**config.mk**
```make
export PLATFORM = ihp-sg13g2
export DESIGN_NAME = buzz_tone_gen
export DESIGN_NICKNAME = d
export VERILOG_FILES = /design/src/rtl/clock_pkg.sv /design/src/rtl/buzz_tone_gen_tone_div.sv /design/src/rtl/buzz_tone_gen.sv
export SDC_FILE = /design/constraint.sdc
export NUM_CORES = 1
export LEC_CHECK = 0
export BUFFER_PORTS_ARGS = -buffer_cell sg13g2_buf_4
export CAP_MARGIN = 40
export CORE_MARGIN = 24
export CORE_UTILIZATION = 55
export DETAILED_ROUTE_END_ITERATION = 8
export PLACE_DENSITY = 0.81
export SYNTH_ARGS = -nofsm -noshare
export SYNTH_HDL_FRONTEND = slang
export SYNTH_SLANG_ARGS = --single-unit
```
**constraint.sdc**
```tcl
create_clock -name clk -period 2 [get_ports clk]
set_clock_uncertainty 0.15 [all_clocks]
set_input_delay 0.1 -clock clk [delete_from_list [all_inputs] [get_ports clk]]
set_output_delay 0.1 -clock clk [all_outputs]
set_load 0.05 [all_outputs]
```
**src/rtl/clock_pkg.sv**
```systemverilog
// Shared timing helpers and FSM encoding for buzzer blocks.
// Used by buzz_tone_gen, tone_div and the alarm/chime blocks.
package clock_pkg;

  typedef enum logic [1:0] {
    IDLE = 2'd0,
    ON   = 2'd1,
    OFF  = 2'd2
  } state_t;

  function automatic int half_cyc(input int clk_hz, input int tone_hz);
    return clk_hz / (2 * tone_hz);
  endfunction

  function automatic int ms_cyc(input int clk_hz, input int ms);
    return clk_hz / 1000 * ms;
  endfunction

  // Counter width that never collapses to zero bits.
  function automatic int cw(input int n);
    return (n <= 1) ? 1 : $clog2(n);
  endfunction

endpackage

```
**src/rtl/buzz_tone_gen_tone_div.sv**
```systemverilog
// tone_div: clearable divide-by-HALF toggle generator.
// Ports: clk, rst_n, clr (sync clear), en (count), tone (square wave).
import clock_pkg::*;

module tone_div #(
  parameter int HALF = 5
) (
  input  logic clk,
  input  logic rst_n,
  input  logic clr,
  input  logic en,
  output logic tone
);

  localparam int W = cw(HALF);

  logic [W-1:0] cnt;

  always_ff @(posedge clk or negedge rst_n) begin
    if (!rst_n) begin
      cnt  <= '0;
      tone <= 1'b0;
    end else if (clr) begin
      cnt  <= '0;
      tone <= 1'b0;
    end else if (en) begin
      if (cnt == W'(HALF - 1)) begin
        cnt  <= '0;
        tone <= ~tone;
      end else begin
        cnt <= cnt + 1'b1;
      end
    end
  end

endmodule

```
**src/rtl/buzz_tone_gen.sv**
```systemverilog
// buzz_tone_gen: beep-burst responder driving a piezo buzzer.
// Ports: clk, rst_n, req, beeps[4:0], abort -> buzz_out, cycle, busy, done.
import clock_pkg::*;

module buzz_tone_gen #(
  parameter int CLK_HZ  = 100_000_000,
  parameter int TONE_HZ = 2000,
  parameter int BEEP_MS = 250,
  parameter int GAP_MS  = 250
) (
  input  logic       clk,
  input  logic       rst_n,
  input  logic       req,
  input  logic [4:0] beeps,
  input  logic       abort,
  output logic       buzz_out,
  output logic       cycle,
  output logic       busy,
  output logic       done
);

  localparam int HALF    = half_cyc(CLK_HZ, TONE_HZ);
  localparam int ON_CYC  = ms_cyc(CLK_HZ, BEEP_MS);
  localparam int OFF_CYC = ms_cyc(CLK_HZ, GAP_MS);
  localparam int PMAX    = (ON_CYC > OFF_CYC) ? ON_CYC : OFF_CYC;
  localparam int PW      = cw(PMAX);

  if (HALF < 1 || ON_CYC < 1 || OFF_CYC < 1) begin : g_bad_cfg
    $error("buzz_tone_gen: derived cycle counts must be >= 1");
  end

  state_t        state, nxt;
  logic [PW-1:0] pcnt, pcnt_nxt;
  logic [4:0]    rem, rem_nxt;
  logic          cycle_nxt, done_nxt;
  logic          tone;

  always_ff @(posedge clk or negedge rst_n) begin
    if (!rst_n) begin
      state <= IDLE;
      pcnt  <= '0;
      rem   <= '0;
      cycle <= 1'b0;
      done  <= 1'b0;
    end else begin
      state <= nxt;
      pcnt  <= pcnt_nxt;
      rem   <= rem_nxt;
      cycle <= cycle_nxt;
      done  <= done_nxt;
    end
  end

  always_comb begin
    nxt       = state;
    pcnt_nxt  = pcnt;
    rem_nxt   = rem;
    cycle_nxt = 1'b0;
    done_nxt  = 1'b0;
    if (abort) begin
      nxt      = IDLE;
      pcnt_nxt = '0;
      rem_nxt  = '0;
    end else begin
      unique case (state)
        IDLE: begin
          if (req) begin
            if (beeps != 5'd0) begin
              rem_nxt  = beeps;
              pcnt_nxt = '0;
              nxt      = ON;
            end else begin
              done_nxt = 1'b1;
            end
          end
        end
        ON: begin
          if (pcnt == PW'(ON_CYC - 1)) begin
            pcnt_nxt = '0;
            nxt      = OFF;
          end else begin
            pcnt_nxt = pcnt + 1'b1;
          end
        end
        OFF: begin
          if (pcnt == PW'(OFF_CYC - 1)) begin
            pcnt_nxt  = '0;
            cycle_nxt = 1'b1;
            rem_nxt   = rem - 1'b1;
            if (rem == 5'd1) begin
              done_nxt = 1'b1;
              nxt      = IDLE;
            end else begin
              nxt = ON;
            end
          end else begin
            pcnt_nxt = pcnt + 1'b1;
          end
        end
        default: begin
          nxt      = IDLE;
          pcnt_nxt = '0;
          rem_nxt  = '0;
        end
      endcase
    end
  end

  // Divider held clear outside ON so every beep starts at phase 0.
  tone_div #(
    .HALF (HALF)
  ) u_div (
    .clk   (clk),
    .rst_n (rst_n),
    .clr   (state != ON),
    .en    (state == ON),
    .tone  (tone)
  );

  assign buzz_out = tone & (state == ON);
  assign busy     = (state == ON) || (state == OFF);

endmodule

```
# Word-level counts from Yosys, hierarchy flattened

Cells that the tools add are included.

Add/subtract/negate cells: 3
Eq/ne operators: 11
Mux-type cells: 32
Bitwise gates (word level): 2
Reduce and logical (&&, ||, !) cells: 10

Operators with widths:

| kind                  | number |
|---|---|
| $mux 25               | 4 |
| $pmux 25 s2           | 1 |
| $mux 15               | 3 |
| $add 25x1->25 const B | 1 |
| $eq 25x25->1 const B  | 1 |
| $mux 5                | 4 |
| $add 15x1->15 const B | 1 |
| $eq 15x15->1 const B  | 1 |
| $pmux 5 s3            | 1 |
| $mux 1                | 12 |
| $ne 3x3->1 const B    | 4 |
| $mux 2                | 5 |
| $reduce_and 4->1      | 2 |
| $pmux 2 s3            | 1 |
| $eq 5x1->1 const B    | 1 |
| $reduce_bool 5->1     | 1 |
| $sub 5x1->5 const B   | 1 |
| $reduce_and 2->1      | 2 |
| $reduce_bool 2->1     | 2 |
| $eq 2x1->1 const B    | 1 |
| $eq 2x2->1 const B    | 1 |
| $logic_not 2->1       | 1 |
| $ne 2x1->1 const B    | 1 |
| $ne 2x2->1 const B    | 1 |
| other kinds (5)       | 5 |

Bits in registers: 50
Bits of input ports: 9

# Depth between registers and ports, before layout

Depth after elaboration: 5
Gate-level depth with buffers: 8
Mapped depth without buffers: 6

# Modules after synthesis

A second synthesis with hierarchy kept.

Cell total of the unflattened synthesis: 353
Area total of the unflattened synthesis: 5328.7 um^2

By module, submodules not included:

| module        | times used | cells each | area an instance (um^2) |
|---|---|---|---|
| buzz_tone_gen | 1          | 260        | 3766.5 |
| tone_div      | 1          | 93         | 1562.2 |

# Worst setup path after synthesis

No wires, ideal clock.

Path kind: flip-flop to flip-flop
Start point: register pcnt[4]
End point: register state[0]
Library setup time: 0.122 ns
Arrival: 1.212 ns
Required time: 1.728 ns
Path slack: 0.517 ns
Stages on the path, launching flop included: 8
Clock period less this slack: 1.483 ns
Cell sequence: dfrbpq_1 nand4_1 or2_1 or4_1 and2_1 buf_4 nor2_2 mux2_1

Cells in the longest elaborated chain, start to end: 3
Elaborated cells on any way between the ends: 4
Classes of those cells: eq/ne: 3; reduce/logical: 1

RTL lines:

| item                           | line                                     | text |
|---|---|---|
| from (decl)                    | buzz_tone_gen.sv:33                      | `logic [PW-1:0] pcnt, pcnt_nxt;` |
| from (signal assigned)         | buzz_tone_gen.sv:47                      | `pcnt <= pcnt_nxt;` |
| $eq 25x25->1 (*)               | buzz_tone_gen.sv:78, buzz_tone_gen.sv:86 |  |
| $ne 3x3->1 (no line)           | n/a                                      |  |
| $reduce_and 4->1 (no line) (*) | n/a                                      |  |
| to (signal assigned)           | buzz_tone_gen.sv:46                      | `state <= nxt;` |
| to (decl)                      | buzz_tone_gen.sv:32                      | `state_t state, nxt;` |

Mark *: on every way between the ends. The rest lies on a longest branch, timed or not.
A chain may end at the register's enable or synchronous reset.

# Final worst setup path

Ends and elaborated chain as after synthesis.

==> metrics.txt <==
Leakage Power=221.3 nW; FMAX=580.5 MHz; first-pass GRT wire length=about 13,000 um; port bufs=12; post-place setup slack=0.2971 ns; RSZ-0062 raised after global routing=false; tap cells=0; Gate power share=0.128; Clk network pwr share=0.183; Sw Ratio=0.1983; r2r endpoint=state[0]$_DFFE_PN0P_; placed insts=317; net switching power of the design=about 420 uW; Int Power=1.708 mW; # rows=24; max-fanout violation count=0; Max Fanout on Critical Path=7; CTS resizes=0; cell taking the most area after synthesis=dfrbpq_1; CTS tree=built; Fillers=424; GRT Residual Overflow=0; largest net degree at the start of global routing=9; top cells by area, synth=dfrbpq_1 50%, nor2_1 7.5%, xnor2_1 5.1%; slowest stage delay, CP=0.28 ns; max-slew violations=0; Layout Cells excl Fill=340; 1st-pass router iterations=4; fin crit share=0.8613; Setup crit start kind=flop; slew margin rel.=0.8532; post-synth cell types=31; Initial Utilization=0.5720; warnings from Yosys=1; DR iter-0 viols=145; multi-input logic area=2259 sq um; Routed WL=7532 um; DIE AREA=20,160 sq um; initial antenna violation count=0; status=finished clean; cell count of the worst hold path=1; register area share after synthesis=0.5043; Setup TNS Final=0 ns; clock buffer depth=2; worst hold margin=0.1624 ns; Worst Path Required=1.97 ns; antenna cells=0; IO Pins=13; die height=142.0 um; critical-path cell list=nand4_1 > or2_1 > or4_1 > and2_1 > nor2_2 > mux2_1; R2R setup slack=0.28 ns; Detail Route Antenna Nets=0; Synth Cell Area=about 4900 sq um; r2r startpoint=pcnt[4]$_DFFE_PN0P_; Post-Syn Nets=about 310; crit path kind=flop to flop; post-synthesis compound-gate area fraction=0.07207; max cap viols=0; critical path's slowest cell=nand4_1; # DRC=0; Total GRT Usage=0.05589; Final Net Count=345; register area=2449 sq um; via count=between 2,000 and 2,500; Area growth syn-to-layout=10.38%; Synth top area share=0.5043; Num Clock Sinks=50; worst skew pair latency=0.23 ns; Syn Inst Count=298; layout cell share with drive strength beyond 1=0.07941; Yosys reg bits=50; chip width=142.0 um; Final min period=~1.7 ns; H-tree depth=3; CORE AREA=8491 sq um; Crit. End Element=flop; Worst Slack Setup Final=0.2774 ns; area share of xor/xnor cells in the synthesized design=0.09563; Final setup violation count=0; CTS root buffer=buf_4; mux cell area share after synthesis=0.01494; critical hold path startpoint=u_div.cnt[0]$_DFF_PN0_; final core utilization=0.6314; vias in the first global route=2,215; GPL Wtd Cong=approximately 0.48; Avg Vias per Cell=6.329; CP arrival=1.69 ns; post-synthesis simple-gate area fraction=0.2824; Num CTS Buffers=9; largest family of logic cells by synthesized area=simple AND/OR/NAND/NOR gates; Hold EP=u_div.cnt[0]$_DFF_PN0_; Final Hold Viols=0; VDD IR max=between 0.003 and 0.004 V; Syn Area/Cell=16.30 sq um; HPWL after DPL=5721 um; power share of the sequential group=0.688; hold crit path type=flop to flop; ys flop type=dfrbpq_1; actual slew at the worst max-slew pin=approximately 0.37 ns; Post-synth top cells=50 x dfrbpq_1, 50 x nor2_1, 22 x nand2_1; Worst Reg-to-Reg Cells=6; power density cells=397.4 nW/um^2; clock slew at reported path FFs=0.05 ns; drt wl/cell=approximately 22 um
[worst max-delay path, delay by kind of cell, from the launching register on]
| family | cells | cell delay, ns |
|---|---|---|
| muxes | 1 | 0.20 |
| and+or+nand+nor | 5 | 1.03 |
| DFF | 1 | 0.23 |
[power groups by stage]
| stage | logic (mW) | registers [mW] | clock network (mW) |
|---|---|---|---|
| global route | 0.306 | 1.47 | 0.440 |
| detailed placement | 0.266 | 1.48 | 0 |
| global placement | 0.260 | 1.48 | 0 |
| CTS | 0.276 | 1.46 | 0.404 |
| floorplan | 0.197 | 1.47 | 0 |
| finish | 0.274 | 1.47 | 0.391 |
[per-layer routing]
| metal | up-vias | wire (um) | GRT usage |
|---|---|---|---|
| Metal2 | 971 | 4064 | 0.1449 |
| Metal5 | - | 0 | 0 |
| Metal1 | 1140 | - | - |
| Metal4 | 0 | 207 | 0 |
| Metal3 | 41 | 3261 | 0.08544 |
[layout by cell type, fill, tap and decap left out, drive strengths merged]
master	n
nand3b	1
a22oi	3
dlygate4sd3	8
inv	20
nor4	12
or3	3
nor3	9
and3	3
and2	6
nand3	17
o21ai	17
or2	6
buf	36
nand2b	5
nand4	11
xnor2	17
nor2b	6
nor2	51
or4	2
dfrbpq	50
mux2	4
a21oi	11
xor2	15
a21o	5
nand2	22
[cells by family after synthesis]
group,count (synthesis)
AND/OR/NAND/NOR,154
flip-flops,50
AO/OA/AOI/OAI,36
XOR/XNOR,32
buffers and inverters,22
multiplexers,4
[timing repair]
action | in CTS | in global routing
setup buffers | 0 | 0
hold buffers | 6 | 2
endpoints found under the hold margin | 7 | 2
[through the flow]
step / total power, mW / area, sq um
6_report: 2.130 / 5362
3_5_place_dp: 1.750 / 5068
5_1_grt: 2.217 / 5362
3_3_place_gp: 1.745 / 5068
2_1_floorplan: 1.668 / 4857
4_1_cts: 2.144 / 5329
[worst max path at each step]
| stage | from | endpoint | slack (ns) |
|---|---|---|---|
| after floorplan | pcnt[4]$_DFFE_PN0P_ | state[0]$_DFFE_PN0P_ | 0.52 |
| after global placement | pcnt[18]$_DFFE_PN0P_ | state[0]$_DFFE_PN0P_ | 0.38 |
| after detailed placement | pcnt[4]$_DFFE_PN0P_ | state[0]$_DFFE_PN0P_ | 0.30 |
| after CTS | pcnt[4]$_DFFE_PN0P_ | state[0]$_DFFE_PN0P_ | 0.29 |
| after global routing | pcnt[4]$_DFFE_PN0P_ | pcnt[22]$_DFFE_PN0P_ | 0.16 |
| final | pcnt[4]$_DFFE_PN0P_ | state[0]$_DFFE_PN0P_ | 0.28 |
[flip-flops by register name, summed over array words and instances (netlist names)]
register and cells:
pcnt 25, rem 5, u_div.cnt 15, done 1, cycle 1, state 2, u_div.tone 1
[area by class of cell]
| cell class | count | share of cell area |
|---|---|---|
| clock inverters | 6 | 0.006091 |
| repair buffers | 35 | 0.07716 |
| multi-input cells | 226 | 0.4213 |
| inverters | 14 | 0.01421 |
| flip-flops and latches | 50 | 0.4569 |
| clock buffers | 9 | 0.02437 |
No activity file was read; power rests on OpenSTA's default activity.
